### config.mk
export PLATFORM = asap7
export DESIGN_NAME = divider_sequencer
export DESIGN_NICKNAME = d
export VERILOG_FILES = /design/src/rtl/divider_pkg.sv /design/src/rtl/divider_step.sv /design/src/rtl/divider_sequencer.sv
export SDC_FILE = /design/constraint.sdc
export NUM_CORES = 1
export LEC_CHECK = 0
export BUFFER_PORTS_ARGS = -buffer_cell BUFx4_ASAP7_75t_R
export CELL_PAD_IN_SITES_DETAIL_PLACEMENT = 0
export CELL_PAD_IN_SITES_GLOBAL_PLACEMENT = 2
export CORE_AREA = 1.2 1.2 19.2 32.8
export CORNER = TC
export DETAILED_ROUTE_END_ITERATION = 6
export DIE_AREA = 0 0 20.4 34
export GPL_TIMING_DRIVEN = 0
export PLACE_DENSITY = 0.81
export REMOVE_ABC_BUFFERS = 1
export SYNTH_ARGS = -nofsm -noshare
export SYNTH_HDL_FRONTEND = slang
export SYNTH_SLANG_ARGS = --single-unit
### constraint.sdc
# times in ps, capacitances in fF
create_clock -name CLK -period 700 [get_ports CLK]
set_input_delay 140 -clock CLK [delete_from_list [all_inputs] [get_ports CLK]]
set_output_delay 140 -clock CLK [all_outputs]
set_load 1 [all_outputs]
### src/rtl/divider_pkg.sv
// Shared definitions for the iterative 32-bit divider: op codes, FSM states,
// widths and the fixed results of the two special cases.
package divider_pkg;

    localparam int DATA_W   = 32;
    localparam int ITER_CNT = 32;
    localparam int CNT_W    = $clog2(ITER_CNT);

    localparam logic [DATA_W-1:0] DIV_ZERO_QUO = 32'hFFFF_FFFF;
    localparam logic [DATA_W-1:0] OVF_QUO      = 32'h8000_0000;
    localparam logic [DATA_W-1:0] OVF_DIVIDEND = 32'h8000_0000;
    localparam logic [DATA_W-1:0] NEG_ONE      = 32'hFFFF_FFFF;

    typedef enum logic [1:0] {
        OP_DIV  = 2'b00,
        OP_DIVU = 2'b01,
        OP_REM  = 2'b10,
        OP_REMU = 2'b11
    } op_e;

    typedef enum logic [1:0] {
        ST_IDLE = 2'd0,
        ST_BUSY = 2'd1,
        ST_DONE = 2'd2
    } state_e;

    // Absolute value of a two's-complement operand when the op is signed;
    // 0x80000000 maps onto itself, which is the correct unsigned magnitude.
    function automatic logic [DATA_W-1:0] magnitude(input logic [DATA_W-1:0] v,
                                                    input logic              is_signed);
        return (is_signed && v[DATA_W-1]) ? (~v + 1'b1) : v;
    endfunction

endpackage

### src/rtl/divider_step.sv
// One combinational restoring shift-subtract step. The quotient register
// initially holds the dividend magnitude; each step shifts its MSB into the
// partial remainder and shifts the new quotient bit into its LSB.
module divider_step
    import divider_pkg::*;
(
    input  logic [DATA_W-1:0] rem_in,
    input  logic [DATA_W-1:0] quo_in,
    input  logic [DATA_W-1:0] divisor,
    output logic [DATA_W-1:0] rem_out,
    output logic [DATA_W-1:0] quo_out
);

    logic [DATA_W:0] shifted;
    logic [DATA_W:0] trial;

    // Trial subtraction; the borrow bit decides whether to restore.
    always_comb begin
        shifted = {rem_in, quo_in[DATA_W-1]};
        trial   = shifted - {1'b0, divisor};
        if (!trial[DATA_W]) begin
            rem_out = trial[DATA_W-1:0];
            quo_out = {quo_in[DATA_W-2:0], 1'b1};
        end else begin
            rem_out = shifted[DATA_W-1:0];
            quo_out = {quo_in[DATA_W-2:0], 1'b0};
        end
    end

endmodule

### src/rtl/divider_sequencer.sv
// Multi-cycle divide/remainder unit for the execution stage. Latches the
// instruction, runs 32 restoring steps (or short-circuits the special cases)
// and presents the signed-corrected result until the pipeline takes it.
module divider_sequencer
    import divider_pkg::*;
#(
    parameter logic HIGH = 1'b1
)
(
    input  logic              CLK,
    input  logic              RST,
    input  logic              START,
    input  logic [1:0]        OP,
    input  logic [DATA_W-1:0] DIVIDEND,
    input  logic [DATA_W-1:0] DIVISOR,
    input  logic              CLEAR_EXECUTION_STAGE,
    input  logic              HOLD,
    output logic [DATA_W-1:0] RESULT,
    output logic              RESULT_VALID,
    output logic              BUSY,
    output logic              STALL_EXECUTION_STAGE
);

    logic start_act;
    logic clear_act;
    logic hold_act;

    state_e            state_q;
    state_e            state_d;
    logic [CNT_W-1:0]  cnt_q;
    op_e               op_q;
    logic [DATA_W-1:0] divisor_q;
    logic [DATA_W-1:0] rem_q;
    logic [DATA_W-1:0] quo_q;
    logic [DATA_W-1:0] result_q;
    logic              neg_quo_q;
    logic              neg_rem_q;

    logic              latch_en;
    logic              step_en;
    logic              last_step;
    logic              op_signed;
    logic              op_is_rem;
    logic              is_rem_q;
    logic              div_zero;
    logic              sgn_ovf;
    logic              special;
    logic [DATA_W-1:0] rem_nxt;
    logic [DATA_W-1:0] quo_nxt;

    // Conditional two's-complement negation applied when entering DONE.
    function automatic logic [DATA_W-1:0] apply_sign(input logic [DATA_W-1:0] v,
                                                     input logic              neg);
        return neg ? (~v + 1'b1) : v;
    endfunction

    assign start_act = (START == HIGH);
    assign clear_act = (CLEAR_EXECUTION_STAGE == HIGH);
    assign hold_act  = (HOLD == HIGH);

    assign op_signed = (OP == OP_DIV) || (OP == OP_REM);
    assign op_is_rem = (OP == OP_REM) || (OP == OP_REMU);
    assign is_rem_q  = (op_q == OP_REM) || (op_q == OP_REMU);
    assign div_zero  = (DIVISOR == '0);
    assign sgn_ovf   = op_signed && (DIVIDEND == OVF_DIVIDEND) && (DIVISOR == NEG_ONE);
    assign special   = div_zero || sgn_ovf;
    assign last_step = (cnt_q == CNT_W'(ITER_CNT - 1));

    divider_step u_step (
        .rem_in  (rem_q),
        .quo_in  (quo_q),
        .divisor (divisor_q),
        .rem_out (rem_nxt),
        .quo_out (quo_nxt)
    );

    // State register; reset and flush both return to IDLE.
    always_ff @(posedge CLK) begin
        if (RST) begin
            state_q <= ST_IDLE;
        end else begin
            state_q <= state_d;
        end
    end

    // Next-state decode and status outputs; CLEAR outranks START and HOLD.
    always_comb begin
        state_d  = state_q;
        latch_en = 1'b0;
        step_en  = 1'b0;
        case (state_q)
            ST_IDLE: begin
                if (!clear_act && start_act) begin
                    latch_en = 1'b1;
                    state_d  = special ? ST_DONE : ST_BUSY;
                end
            end
            ST_BUSY: begin
                if (clear_act) begin
                    state_d = ST_IDLE;
                end else begin
                    step_en = 1'b1;
                    if (last_step) begin
                        state_d = ST_DONE;
                    end
                end
            end
            ST_DONE: begin
                if (clear_act || !hold_act) begin
                    state_d = ST_IDLE;
                end
            end
            default: state_d = ST_IDLE;
        endcase

        BUSY                  = (state_q == ST_BUSY) ? HIGH : ~HIGH;
        RESULT_VALID          = (state_q == ST_DONE) ? HIGH : ~HIGH;
        STALL_EXECUTION_STAGE = (((state_q == ST_IDLE) && start_act) || (state_q == ST_BUSY))
                                ? HIGH : ~HIGH;
        RESULT                = (state_q == ST_DONE) ? result_q : '0;
    end

    // Operand latch, iteration datapath and final result formation.
    always_ff @(posedge CLK) begin
        if (RST) begin
            cnt_q     <= '0;
            op_q      <= OP_DIV;
            divisor_q <= '0;
            rem_q     <= '0;
            quo_q     <= '0;
            result_q  <= '0;
            neg_quo_q <= 1'b0;
            neg_rem_q <= 1'b0;
        end else if (latch_en) begin
            op_q      <= op_e'(OP);
            cnt_q     <= '0;
            rem_q     <= '0;
            quo_q     <= magnitude(DIVIDEND, op_signed);
            divisor_q <= magnitude(DIVISOR, op_signed);
            neg_quo_q <= op_signed && (DIVIDEND[DATA_W-1] ^ DIVISOR[DATA_W-1]);
            neg_rem_q <= op_signed && DIVIDEND[DATA_W-1];
            if (div_zero) begin
                result_q <= op_is_rem ? DIVIDEND : DIV_ZERO_QUO;
            end else if (sgn_ovf) begin
                result_q <= op_is_rem ? '0 : OVF_QUO;
            end
        end else if (step_en) begin
            rem_q <= rem_nxt;
            quo_q <= quo_nxt;
            cnt_q <= last_step ? '0 : cnt_q + 1'b1;
            if (last_step) begin
                result_q <= is_rem_q ? apply_sign(rem_nxt, neg_rem_q)
                                     : apply_sign(quo_nxt, neg_quo_q);
            end
        end
    end

endmodule

# Yosys cells after proc, flatten, opt, wreduce, memory -nomap -nowiden
# Cells that the tools add are included.
# classes
n_reduce_logical	23
add_sub_neg	6
bitwise_logic	5
mux	31
n_eq_ne	13
# op_table
op	n
2-to-1 mux 32 bit	16
adder 32 x 1 -> 32 bit (second input constant)	4
inverter 32 bit	4
equality test 32 bit (second input constant)	2
subtractor 33 x 32 -> 33 bit	1
zero test 32 bit	1
equality test 2 bit (second input constant)	5
2-to-1 mux 2 bit	5
2-to-1 mux 1 bit	8
logical AND 1 bit	7
logical OR 1 bit	6
case mux 2 bit (3 select lines)	1
AND reduction 3 bit	2
adder 5 x 1 -> 5 bit (second input constant)	1
equality test 5 bit (second input constant)	1
2-to-1 mux 5 bit	1
zero test 2 bit	2
inequality test 2 bit (second input constant)	2
nonzero test 2 bit	2
inequality test 3 x 1 -> 1 bit (second input constant)	1
inequality test 3 bit (second input constant)	1
equality test 2 x 1 -> 1 bit (second input constant)	1
zero test 1 bit	2
OR reduction 2 bit	1
XOR 1 bit	1
# totals
out_inout_bits	35
wordCells	87
register_bits	139

# Depth between registers and ports, before layout
# Gate-level depths: netlist of the first run.
# logic_depth
depth_word	9
depth_mapped	19
depth_no_buf	16

# By module
# A second synthesis of the first run with hierarchy kept.
# unflattened
cells_unflattened	1718
area_unflattened_um2	199.629
# by_module_without_submodules
module	n_inst	area_each_um2	cells_per_inst
divider_sequencer	1	147.375	1231
divider_step	1	52.255	487

# Least setup slack after synthesis of the first run
# Ideal clock, no wire load.
# synth_path
path_type	input to register
start	in DIVIDEND[4]
end	reg result_q[22]
setup_slack_ps	7.6
t_required_ps	679.6
setup_time_ps	20.4
path_stages	14
arrival_ps	671.9
path_cell_list	OR5x1 OR5x1 OR5x1 OR4x1 OR4x1 OR3x1 OR4x1 OAI21x1 AO21x1 AND2x2 AND3x1 BUFx6f OA21x2 AO32x1
# synth_between
elab_chain_len	5
# synth_lines
item	line_no	source
start, declared	divider_sequencer.sv:14	input logic [DATA_W-1:0] DIVIDEND,
equality test 32 bit	divider_sequencer.sv:65	assign sgn_ovf = op_signed && (DIVIDEND == OVF_DIVIDEND) && (DIVISOR == NEG_ONE);
logical AND 1 bit (2 in a row)	divider_sequencer.sv:65	
inequality test 3 x 1 -> 1 bit (no source line)	-	
AND reduction 3 bit (no source line)	-	
end signal, assigned	divider_sequencer.sv:143	result_q <= op_is_rem ? DIVIDEND : DIV_ZERO_QUO;
end signal, assigned	divider_sequencer.sv:145	result_q <= op_is_rem ? '0 : OVF_QUO;
end signal, assigned	divider_sequencer.sv:152	result_q <= is_rem_q ? apply_sign(rem_nxt, neg_rem_q)
end, declared	divider_sequencer.sv:35	logic [DATA_W-1:0] result_q;
# No other way between the ends.
# A chain may end at the register's enable or synchronous reset.

# Final worst setup path of the first run
# layout_path
start	in DIVIDEND[3]
end	reg result_q[21]
# Same word-level chain as after synthesis.

==> reports/qor.yml, run 1 <==
sta:
  post-route-period-util: 1.00
  rsz0062_at_grt: "false"
  clock.fmax_ghz: 1.43
  hold_viol: 0
  drv_slew: 0
  fin_crit_ps: 701
  finalWorstSetupSlack_ps: -0.773
  setup_viol: 1
  skew_ps: 7.27
  slew_headroom: 0.0492
  tightestPinTransition_ps: 304
  tns_ps: -0.773
logic_synthesis:
  yosys.area.top_type: "DFFHQNx1"
  syn_avg_cell_area_um2: 0.119
  ys_ff_latch: 138
  synth_seq_area_share: 0.201
  synth_area_leaders: "DFFHQNx1 (20%), NAND2x1 (9.2%), XNOR2x2 (9.0%), OA211x2 (8.5%), OA21x2 (5.3%)"
  async_flop_share: 0
  post-synth-top-count-cell: "NAND2x1"
  synth_area_um2: 201
  synthCells: 1688
  yosysWarnings: 1
  synth_ff_type: "DFFHQNx1"
  synth_top_cell_area_share: 0.201
  synthTopCellsByCount: "NAND2x1 (210), OA211x2 (147), DFFHQNx1 (138), XNOR2x2 (113), OA21x2 (104)"
  synth_cell_type_count: 43
grt:
  grt_max_degree: 44
  globalRouteTotalUtil: 0.0936
  grt_pass1_wl_um: 8090
  grt-ovfl-total: 0
  use_m2: 0.179
  grtUsagem4: 0.0167
  m3_usage: 0.230
  busiest_layer: "M3"
  grt_pass1_vias: 14375
setup_path:
  crit_chain: "BUFx4 -> OR5x1 -> OR5x1 -> OR5x1 -> OR4x1 -> OR4x1 -> OR3x1 -> OR4x1 -> OAI21x1 -> AO21x2 -> AND2x6 -> AND3x4 -> OA21x2 -> OA21x2 -> AO21x1"
  crit_slowest_cell: "OR5x1"
  arrival_ps: 761
  critPathCaptureType: "flop"
  critPathKind: "in -> reg"
  cp_top_family: "simple AND/OR/NAND/NOR gates"
  crit_path_max_fanout: 14
  cp.required_ps: 761
  path_buf_inv: 1
  critPathLaunchType: "input pin"
  max_stage_delay_ps: 60
drt:
  via_per_inst: 7.98
  wirelength_um: 5490
  vias: 15813
  first_pass_iters: 4
  antenna_left: 0
  wl_per_cell_um: 2.77
  drc: 0
  drtIter0Drc: 347
final_layout:
  area_growth_pct: 11.0
  antenna_cells: 0
  fin_nets: 1810
  fin_cells: 1981
  drive_gt1_frac: 0.435
floorplan:
  die_h_um: 34
  core_area_um2: 562
  start_util: 0.357
  dieArea_um2: 694
  row_count: 116
  die_w_um: 20.4
  ios: 106
pwr:
  p_leak_nw: 211
  ir_drop_uv: 1780
  fin_total_pwr_mw: 1.02
  pwr_density_cell_mw_per_mm2: 4590
placed_design:
  dp.cells: 1928
  place_hpwl_um: 4250
  dpl_worst_slack_ps: -201
  io_buffer_count: 105
  gp_congestion: 0.595
job:
  max_cap_violations: 0
clocking:
  cts_tree: "built"
  ctsHoldBuffers: 0
  cts.sinks: 138
  cts.clk_slew.worst_paths_ps: 13
  htreeDepth: 4
  cts_root_buffer: "BUFx8"
  numCtsBuffers: 17
  insertion_delay_ps: 81
  clockBufferDepth: 2
hold_path:
  min_path_type: "reg -> reg"
outcome:
  violations: "setup timing"
  status: "finished with violations"
where the power goes:
part	switching, mW	internal [mW]
combinational	0.221	0.225
sequential	0.0230	0.251
clock	0.106	0.198
total	0.349	0.674
metal layers:
layer,routed length [µm],part of all wire
M7,0,0
M6,0,0
M5,101,0.018
M4,339,0.062
M3,3180,0.58
M2,1870,0.34
per-stage QoR:
stage,hold slack [ps],instance area (µm²),utilization
after global placement,53.7,209,0.373
after floorplan,52.6,192,-
final,54.4,223,0.397
after global routing,54.8,223,0.397
after detailed placement,54.2,213,0.380
after CTS,54.3,222,0.395
path summary, 6_finish.rpt:
check	from	endpoint	slack, ps	cells past startpoint
worst min-delay path	result_q[17]$_SDFFE_PP0P_	result_q[17]$_SDFFE_PP0P_	54	1
worst max register to register	quo_q[31]$_SDFFE_PP0P_	result_q[31]$_SDFFE_PP0P_	14	18
worst min register to register	result_q[17]$_SDFFE_PP0P_	result_q[17]$_SDFFE_PP0P_	54	1
worst max-delay path	DIVIDEND[3]	result_q[21]$_SDFFE_PP0P_	-0.8	15
flip-flops by register name, summed over array words and instances, names as in the netlist:
register / count
divisor_q: 32
quo_q: 32
rem_q: 32
result_q: 32
cnt_q: 5
state_q: 2
neg_quo_q: 1
neg_rem_q: 1
op_q: 1
cell families after synthesis:
family / Yosys count / share of synthesized area
AO/OA/AOI/OAI: 500 / 0.289
adder cells (fa/ha/maj): 9 / 0.00625
AND/OR/NAND/NOR: 673 / 0.309
flip-flops: 138 / 0.201
buffers and inverters: 204 / 0.0640
XOR/XNOR: 164 / 0.131
final cells by class:
type                            count  area, µm²
Inverter                           88       3.88
Clock buffer                       30       6.82
Fill cell                        2847        339
Timing Repair Buffer              144       16.6
Multi-Input combinational cell   1349        148
Sequential cell                   138       40.3
Tap cell                          232       6.77
cell usage in the layout (no fill, tap or decap), drive strengths merged, types with 10 or more instances in the layout:
master and instances:
AND2 88, AND4 47, OA21 104, AO32 18, AOI211 16, OR2 41
OA211 147, AOI21 24, XOR2 50, AND5 18, AND3 91, AO22 12
XNOR2 116, AO21 102, OR4 26, OR5 13, DFFHQN 138, AO31 10
BUF 174, AO221 15, INV 88, NAND2 211, NOR2 53, OR3 71
OAI21 32
what timing repair did:
action / CTS / global route
setup buffers: 13 / 7
gates resized for setup: 10 / 7
pin swaps: 6 / 7
cloned: 3 / 0
setup endpoints to repair: 54 / 20
worst reg2reg max path, stage by stage, from the launching register on:
cell and delay [ps]:
DFFHQNx2 75, INVx2 21, NOR2x1 19, FAx1 37
MAJx2 35, OA21x2 24, AO221x2 40, AO21x2 34
AOI211x1 26, BUFx6f 29, XNOR2x2 51, BUFx6f 38
AO21x1 38, AO22x1 32, OR5x1 52, OR5x1 49
OA21x2 19, OA211x2 38, OAI21x1 13
Power figures use the tool's default switching activity.
==> inputs of run 2 (changes only) <==
Settings changed: CORE_AREA 1.2 1.2 19.2 32.8 to 1.2 1.2 19.2 32.7, DIE_AREA 0 0 20.4 34 to 0 0 20.4 33.9, SYNTH_HIERARCHICAL set to 1, SYNTH_MINIMUM_KEEP_SIZE set to 0.
==> run 2 against run 1 <==
Sequential power shrank 5%. Sequential cell count is the same. The flow now finishes without violations. Clock skew grew 2.4 ps. Synthesized area shrank 0.52%. Worst setup slack gained 7.0 ps. Clock power grew 20%. Sequential share of layout area grew 0.069 points.
==> reports/qor.yml, run 2 <==
outcome:
  status: "completed"  # was finished with violations
pwr:
  p_leak_nw: 210  # was 211 nW
  ir_drop_uv: 2170  # was 1780 µV
  fin_total_pwr_mw: 1.10  # was 1.02 mW
  pwr_density_cell_mw_per_mm2: 4950  # was 4590 mW/mm²
sta:
  post-route-period-util: 0.991  # was 1.00
  rsz0062_at_grt: "true"  # was false
  skew_ps: 9.71  # was 7.27 ps
  drv_slew: 0  # unchanged
  slew_headroom: 0.239  # was 0.0492
  hold_viol: 0  # unchanged
  tightestPinTransition_ps: 244  # was 304 ps
  setup_viol: 0  # was 1
  hold_slack_ps: 54.3  # was 54.4 ps
  fin_crit_ps: 694  # was 701 ps
  tns_ps: 0  # was -0.773 ps
  clock.fmax_ghz: 1.44  # was 1.43 GHz
job:
  max_cap_violations: 0  # unchanged
drt:
  via_per_inst: 8.08  # was 7.98
  antenna_left: 0  # unchanged
  route.m4.wl_um: 379  # was 339 µm
  wl_per_cell_um: 2.94  # was 2.77 µm
  drtIter0Drc: 357  # was 347
  wirelength_um: 5870  # was 5490 µm
  first_pass_iters: 4  # unchanged
  m2_length_um: 1970  # was 1870 µm
  drc: 0  # unchanged
  vias: 16120  # was 15,813
  m3RoutedLength_um: 3360  # was 3180 µm
logic_synthesis:
  synth_cell_type_count: 50  # was 43
  synth_area_um2: 200  # was 201 µm²
  yosys.area.top_type: "DFFHQNx1"  # unchanged
  synthCells: 1718  # was 1,688
  synth_top_cell_area_share: 0.202  # was 0.201
  synth_ff_type: "DFFHQNx1"  # unchanged
  synth_area_leaders: "DFFHQNx1 (20%), XNOR2x2 (11%), OA211x2 (6.9%), NAND2x1 (5.9%), AO21x1 (4.5%)"  # was DFFHQNx1 (20%), NAND2x1 (9.2%), XNOR2x2 (9.0%), OA211x2 (8.5%), OA21x2 (5.3%)
  async_flop_share: 0  # unchanged
  ys_ff_latch: 138  # unchanged
  post-synth-top-count-cell: "INVx1"  # was NAND2x1
  yosysWarnings: 33  # was 1
  syn_avg_cell_area_um2: 0.116  # was 0.119 µm²
  synthTopCellsByCount: "INVx1 (203), XNOR2x2 (142), DFFHQNx1 (138), NAND2x1 (135), BUFx2 (120)"  # was NAND2x1 (210), OA211x2 (147), DFFHQNx1 (138), XNOR2x2 (113), OA21x2 (104)
  synth_seq_area_share: 0.202  # was 0.201
floorplan:
  row_count: 116  # unchanged
  ios: 106  # unchanged
  core_area_um2: 562  # unchanged
  die_h_um: 33.9  # was 34 µm
  dieArea_um2: 692  # was 694 µm²
  start_util: 0.356  # was 0.357
  die_w_um: 20.4  # unchanged
setup_path:
  cpMostUsedCell: "XNOR2x2"
  critPathKind: "reg -> reg"  # was in -> reg
  rr_endpoint: "result_q[26]$_SDFFE_PP0P_"  # was result_q[31]$_SDFFE_PP0P_
  crit_path_start: "rem_q[14]$_SDFFE_PP0P_"  # was DIVIDEND[3]
  crit_chain: "INVx1 -> XNOR2x2 -> AND2x2 -> AO221x1 -> AO32x1 -> AO221x2 -> OR3x2 -> BUFx3 -> AND3x1 -> XNOR2x2 -> OR4x2 -> OA31x2 -> AO21x2 -> AO21x1 -> XNOR2x2 -> AO221x1 -> OAI22x1"  # was BUFx4 -> OR5x1 -> OR5x1 -> OR5x1 -> OR4x1 -> OR4x1 -> OR3x1 -> OR4x1 -> OAI21x1 -> AO21x2 -> AND2x6 -> AND3x4 -> OA21x2 -> OA21x2 -> AO21x1
  critPathLaunchType: "flop"  # was input pin
  rrSetupSlack_ps: 6  # was 14 ps
  reg2reg_from: "rem_q[14]$_SDFFE_PP0P_"  # was quo_q[31]$_SDFFE_PP0P_
  crit_path_max_fanout: 7  # was 14
  crit_slowest_cell: "OR4x2"  # was OR5x1
  critPathCaptureType: "flop"  # unchanged
  arrival_ps: 756  # was 761 ps
  max_stage_delay_ps: 60  # about the same
  worst-r2r-cell-count: 17  # was 18
  cp.required_ps: 762  # was 761 ps
grt:
  grt_pass1_vias: 14603  # was 14,375
  grt_max_degree: 44  # unchanged
  grt-ovfl-total: 0  # unchanged
  globalRouteTotalUtil: 0.0996  # was 0.0936
  grt_pass1_wl_um: 8500  # was 8090 µm
final_layout:
  mostFrequentLayoutCell: "INVx1"  # was NAND2x1
  seq_area_um2: 40.2  # was 40.3 µm²
  fillers: 2808  # was 2,847
  final_cell_mix: "INVx1 (196), XNOR2x2 (142), DFFHQNx1 (138)"  # was NAND2x1 (210), OA211x2 (147), DFFHQNx1 (136)
  multiInputGateArea_um2: 142  # was 148 µm²
  drive_gt1_frac: 0.418  # was 0.435
  fin_cells: 1994  # was 1,981
  fin_nets: 1822  # was 1,810
  antenna_cells: 0  # unchanged
  area_growth_pct: 11.1  # was 11.0%
clocking:
  cts.clk_slew.worst_paths_ps: 14  # was 13 ps
  htreeDepth: 4  # unchanged
  cts_tree: "built"  # unchanged
  numCtsBuffers: 17  # unchanged
  clockBufferDepth: 2  # unchanged
  cts_root_buffer: "BUFx8"  # unchanged
  cts.sinks: 138  # unchanged
  insertion_delay_ps: 83  # was 81 ps
placed_design:
  io_buffer_count: 105  # unchanged
  dp.cells: 1943  # was 1,928
  place_hpwl_um: 4540  # was 4250 µm
  gp_congestion: 0.603  # was 0.595
hold_path:
  worstHoldStart: "result_q[10]$_SDFFE_PP0P_"  # was result_q[17]$_SDFFE_PP0P_
  holdPathEnd: "result_q[10]$_SDFFE_PP0P_"  # was result_q[17]$_SDFFE_PP0P_
  holdPathStages: 1  # unchanged
  min_path_type: "reg -> reg"  # unchanged
run 2: cell count changes in the layout (fill, tap and decap cells not counted), moves of 20 or more:
cell	change
INVx1	+110
NAND2x1	-75
AND2x2	-20
AND4x1	-24
XNOR2x2	+27
OA21x2	-34
OR4x1	+26
OA211x2	-29
OR3x1	+25
run 2: cell families after synthesis:
logic type | Yosys count | share of synthesized area
XOR/XNOR | 188 | 0.151
AO/OA/AOI/OAI | 455 | 0.270
buffers and inverters | 332 | 0.0933
adder cells (fa/ha/maj) | 22 | 0.0148
flip-flops | 138 | 0.202
AND/OR/NAND/NOR | 583 | 0.269
run 2: worst max path at each step:
stage / slack [ps] / endpoint / depth (start not counted)
after CTS: 1 / result_q[23]$_SDFFE_PP0P_ / 20
after floorplan: -9 / result_q[12]$_SDFFE_PP0P_ / 5
after global placement: -308 / result_q[18]$_SDFFE_PP0P_ / 6
after global routing: -5 / result_q[26]$_SDFFE_PP0P_ / 20
after detailed placement: -94 / result_q[23]$_SDFFE_PP0P_ / 19
final: 6 / result_q[26]$_SDFFE_PP0P_ / 17
run 2: critical path, delay by kind of cell, from the launching register on:
| family | cells | cell delay (ps) |
|---|---|---|
| compound gates | 8 | 286 |
| simple gates | 4 | 163 |
| buf+inv | 2 | 58 |
| flops | 1 | 54 |
| xor+xnor | 3 | 105 |
run 2: final cells by class:
type                       instances  share of cell area
multi-input combinational       1251               0.639
tap                              232              0.0305
sequential                       138               0.181
inverter                         204              0.0408
timing repair buffer             138              0.0696
clock inverter                     3             0.00223
clock buffer                      28              0.0365
run 2: what timing repair did:
item                                    in CTS  in global routing
hold buffers                                 0                  0
cloned                                       2                  1
endpoints found under the setup margin      28                 17
setup buffers                                9                  8
pin swaps                                   16                 11
resized for setup                            9                  8
run 2: routing by layer:
metal,track usage,part of all wire,vias up
M7,0,0,-
M6,0,0,0
M3,0.239,0.57,766
M2,0.191,0.34,9201
M5,0.0241,0.026,0
M1,-,-,6066
M4,0.0194,0.065,87
run 2: where the power goes:
group	internal [mW]	leakage [nW]	switching, mW
Clock	0.248	13.0	0.117
Sequential	0.252	30.6	0.00927
Combinational	0.238	166	0.235
Total	0.737	210	0.361
run 2: stage by stage:
step | cell area, µm² | utilization | setup slack (ps)
2_1_floorplan | 190 | - | -9.47
3_3_place_gp | 207 | 0.369 | -308
3_5_place_dp | 211 | 0.375 | -93.8
4_1_cts | 221 | 0.393 | 1.23
5_1_grt | 222 | 0.395 | -4.85
6_report | 222 | 0.395 | 6.24
==> inputs of run 3 (changes only) <==
Settings changed: CORE_AREA 1.2 1.2 19.2 32.7 to 0.5 0.5 18.5 32, DIE_AREA 0 0 20.4 33.9 to 0 0 19 32.5, RECOVER_POWER set to 25.
==> run 3 against run 2 <==
First-iteration DRC count increased by 12%. Worst setup slack improved by 1.3 ps. Power decreased by 2.6%. Register-to-register slack about the same. Cell count increased by 0.75%. Utilization about the same. Combinational power increased by 2%. Critical path depth increased by 5. Hold slack improved by 0.40 ps. Sequential share of layout area about the same. Critical path type unchanged. Largest cell class unchanged. Largest power group unchanged. Highest routed layer is now M7.
==> reports/qor.yml, run 3 (synthesis gave the netlist of run 2 again) <==
grt:
  grt_pass1_wl_um: 8380  # was 8500 µm
  grt_pass1_vias: 14314  # was 14,603
  grt-ovfl-total: 0  # unchanged
  globalRouteTotalUtil: 0.111  # was 0.0996
  grt_max_degree: 44  # unchanged
pwr:
  p_leak_nw: 208  # was 210 nW
  p_clk_frac: 0.306  # was 0.332
  power_frac_seq: 0.244  # was 0.238
  swShare: 0.345  # was 0.329
  power.internal_uw: 701  # was 737 µW
  pwr_density_cell_mw_per_mm2: 4830  # was 4950 mW/mm²
  ir_drop_uv: 2610  # was 2170 µV
  fin_total_pwr_mw: 1.07  # was 1.10 mW
  p_comb_frac: 0.450  # was 0.431
  switchingPower_uw: 370  # was 361 µW
outcome:
  status: "completed"  # unchanged
drt:
  wirelength_um: 5850  # was 5870 µm
  vias: 16129  # was 16,120
  drc: 0  # unchanged
  drtIter0Drc: 400  # was 357
  first_pass_iters: 4  # unchanged
  wl_per_cell_um: 2.91  # was 2.94 µm
  antenna_left: 0  # unchanged
  via_per_inst: 8.03  # was 8.08
clocking:
  numCtsBuffers: 17  # unchanged
  insertion_delay_ps: 84  # was 83 ps
  cts_tree: "built"  # unchanged
  cts.clk_slew.worst_paths_ps: 14  # about the same
  clockBufferDepth: 2  # unchanged
  cts.sinks: 138  # unchanged
  htreeDepth: 4  # unchanged
  cts_root_buffer: "BUFx8"  # unchanged
placed_design:
  gp_congestion: 0.599  # was 0.603
  dp.cells: 1943  # unchanged
  place_hpwl_um: 4480  # was 4540 µm
  io_buffer_count: 105  # unchanged
  dpl_cell_area_um2: 210  # was 211 µm²
sta:
  skew_ps: 10.1  # was 9.71 ps
  tightestPinTransition_ps: 238  # was 244 ps
  hold_viol: 0  # unchanged
  drv_slew: 0  # unchanged
  clock.fmax_ghz: 1.44  # about the same
  slew_headroom: 0.257  # was 0.239
  rsz0062_at_grt: "false"  # was true
  setup_viol: 0  # unchanged
  post-route-period-util: 0.989  # was 0.991
  tns_ps: 0  # unchanged
  fin_crit_ps: 693  # was 694 ps
floorplan:
  dieArea_um2: 618  # was 692 µm²
  die_w_um: 19  # was 20.4 µm
  start_util: 0.356  # unchanged
  die_h_um: 32.5  # was 33.9 µm
  ios: 106  # unchanged
  core_area_um2: 562  # unchanged
  row_count: 116  # unchanged
hold_path:
  worstHoldStart: "result_q[9]$_SDFFE_PP0P_"  # was result_q[10]$_SDFFE_PP0P_
  min_path_type: "reg -> reg"  # unchanged
setup_path:
  reg2reg_from: "quo_q[31]$_SDFFE_PP0P_"  # was rem_q[14]$_SDFFE_PP0P_
  crit_chain: "INVx2 -> INVx2 -> AND2x2 -> FAx1 -> MAJx2 -> OA211x2 -> OR3x1 -> AO21x2 -> AND4x2 -> BUFx3 -> OAI21x1 -> BUFx6f -> AND3x1 -> XNOR2x2 -> OR4x2 -> OA31x2 -> BUFx3 -> NOR2x1 -> XNOR2x2 -> AO21x1 -> AO21x1 -> AO32x1"  # was INVx1 -> XNOR2x2 -> AND2x2 -> AO221x1 -> AO32x1 -> AO221x2 -> OR3x2 -> BUFx3 -> AND3x1 -> XNOR2x2 -> OR4x2 -> OA31x2 -> AO21x2 -> AO21x1 -> XNOR2x2 -> AO221x1 -> OAI22x1
  max_stage_delay_ps: 57  # was 60 ps
  critPathCaptureType: "flop"  # unchanged
  arrival_ps: 764  # was 756 ps
  critPathLaunchType: "flop"  # unchanged
  crit_path_max_fanout: 7  # unchanged
  cp.required_ps: 771  # was 762 ps
  critPathKind: "reg -> reg"  # unchanged
  crit_path_start: "quo_q[31]$_SDFFE_PP0P_"  # was rem_q[14]$_SDFFE_PP0P_
  crit_slowest_cell: "OR4x2"  # unchanged
  cp_top_family: "compound AO/OA/AOI/OAI gates"  # unchanged
  path_buf_inv: 5  # was 2
  rrSetupSlack_ps: 7  # was 6 ps
final_layout:
  fin_cells: 2009  # was 1,994
  area_growth_pct: 11.1  # about the same
  utilization: 0.395  # about the same
  mostFrequentLayoutCell: "INVx1"  # unchanged
  multiInputGateArea_um2: 142  # about the same
  drive_gt1_frac: 0.425  # was 0.418
  finalInstanceArea_um2: 222  # about the same
  antenna_cells: 0  # unchanged
  seq_area_um2: 40.2  # unchanged
  fin_nets: 1836  # was 1,822
  fillers: 2935  # was 2,808
  final_cell_mix: "INVx1 (193), XNOR2x2 (142), DFFHQNx1 (138)"  # was INVx1 (196), XNOR2x2 (142), DFFHQNx1 (138)
job:
  max_cap_violations: 0  # unchanged
run 3: changes by cell type in the layout (fill, tap and decap cells not counted), moves of 3 or more:
cell    change
BUFx3      +10
BUFx2       +8
INVx1       -3
INVx2       +3
BUFx10      -8
run 3: final cells by class:
| cell class | count | area share |
|---|---|---|
| clock buffers | 23 | 0.0296 |
| clock inverters | 9 | 0.00585 |
| inverters | 204 | 0.0410 |
| multi-input cells | 1252 | 0.640 |
| flip-flops and latches | 138 | 0.181 |
| well taps | 232 | 0.0305 |
| repair buffers | 151 | 0.0720 |
run 3: final timing paths:
| check | end | depth (start not counted) |
|---|---|---|
| setup / recovery | result_q[16]$_SDFFE_PP0P_ | 22 |
| hold / removal | result_q[9]$_SDFFE_PP0P_ | 1 |
| setup reg to reg | result_q[16]$_SDFFE_PP0P_ | 22 |
| hold reg to reg | result_q[9]$_SDFFE_PP0P_ | 1 |
run 3: worst reg2reg max path: cells and delay by family, from the launching register on:
kind	cells	stage delay [ps]
XOR/XNOR	2	80
AO/OA/AOI/OAI	7	196
AND/OR/NAND/NOR	6	191
buffers and inverters	5	100
adder cells (fa/ha/maj)	2	61
flip-flops	1	53
run 3: repair_timing:
action                                  4_1_cts  5_1_grt
endpoints found under the setup margin       28       18
gates resized for setup                      17        3
hold buffers                                  0        0
setup buffers                                24        6
pin swaps                                    23        9
gates cloned                                  4        0
hold endpoints to repair                      0        0
run 3: routing by layer:
metal / track usage / wire length, µm / part of all wire / vias up
M3: 0.271 / 3370 / 0.58 / 800
M2: 0.211 / 1990 / 0.34 / 9100
M4: 0.0188 / 305 / 0.052 / 121
M6: 0 / 0 / 0 / 4
M5: 0.0291 / 178 / 0.030 / 4
M7: 0 / 8 / 0.0014 / -
M1: - / - / - / 6100
run 3: per-stage QoR:
stage	hold slack (ps)	setup WS [ps]
after floorplan	52.5	-9.47
after global placement	53.6	-308
after detailed placement	54.2	-97.1
after CTS	54.8	0.0846
after global routing	57.1	0.000666
final	54.7	7.50
run 3: power by group through the flow:
stage / clock network, mW / registers [mW] / logic (mW)
global route: 0.338 / 0.261 / 0.496
detailed placement: 0 / 0.268 / 0.453
finish: 0.327 / 0.261 / 0.482
CTS: 0.331 / 0.261 / 0.475
floorplan: 0 / 0.266 / 0.378
global placement: 0 / 0.267 / 0.453
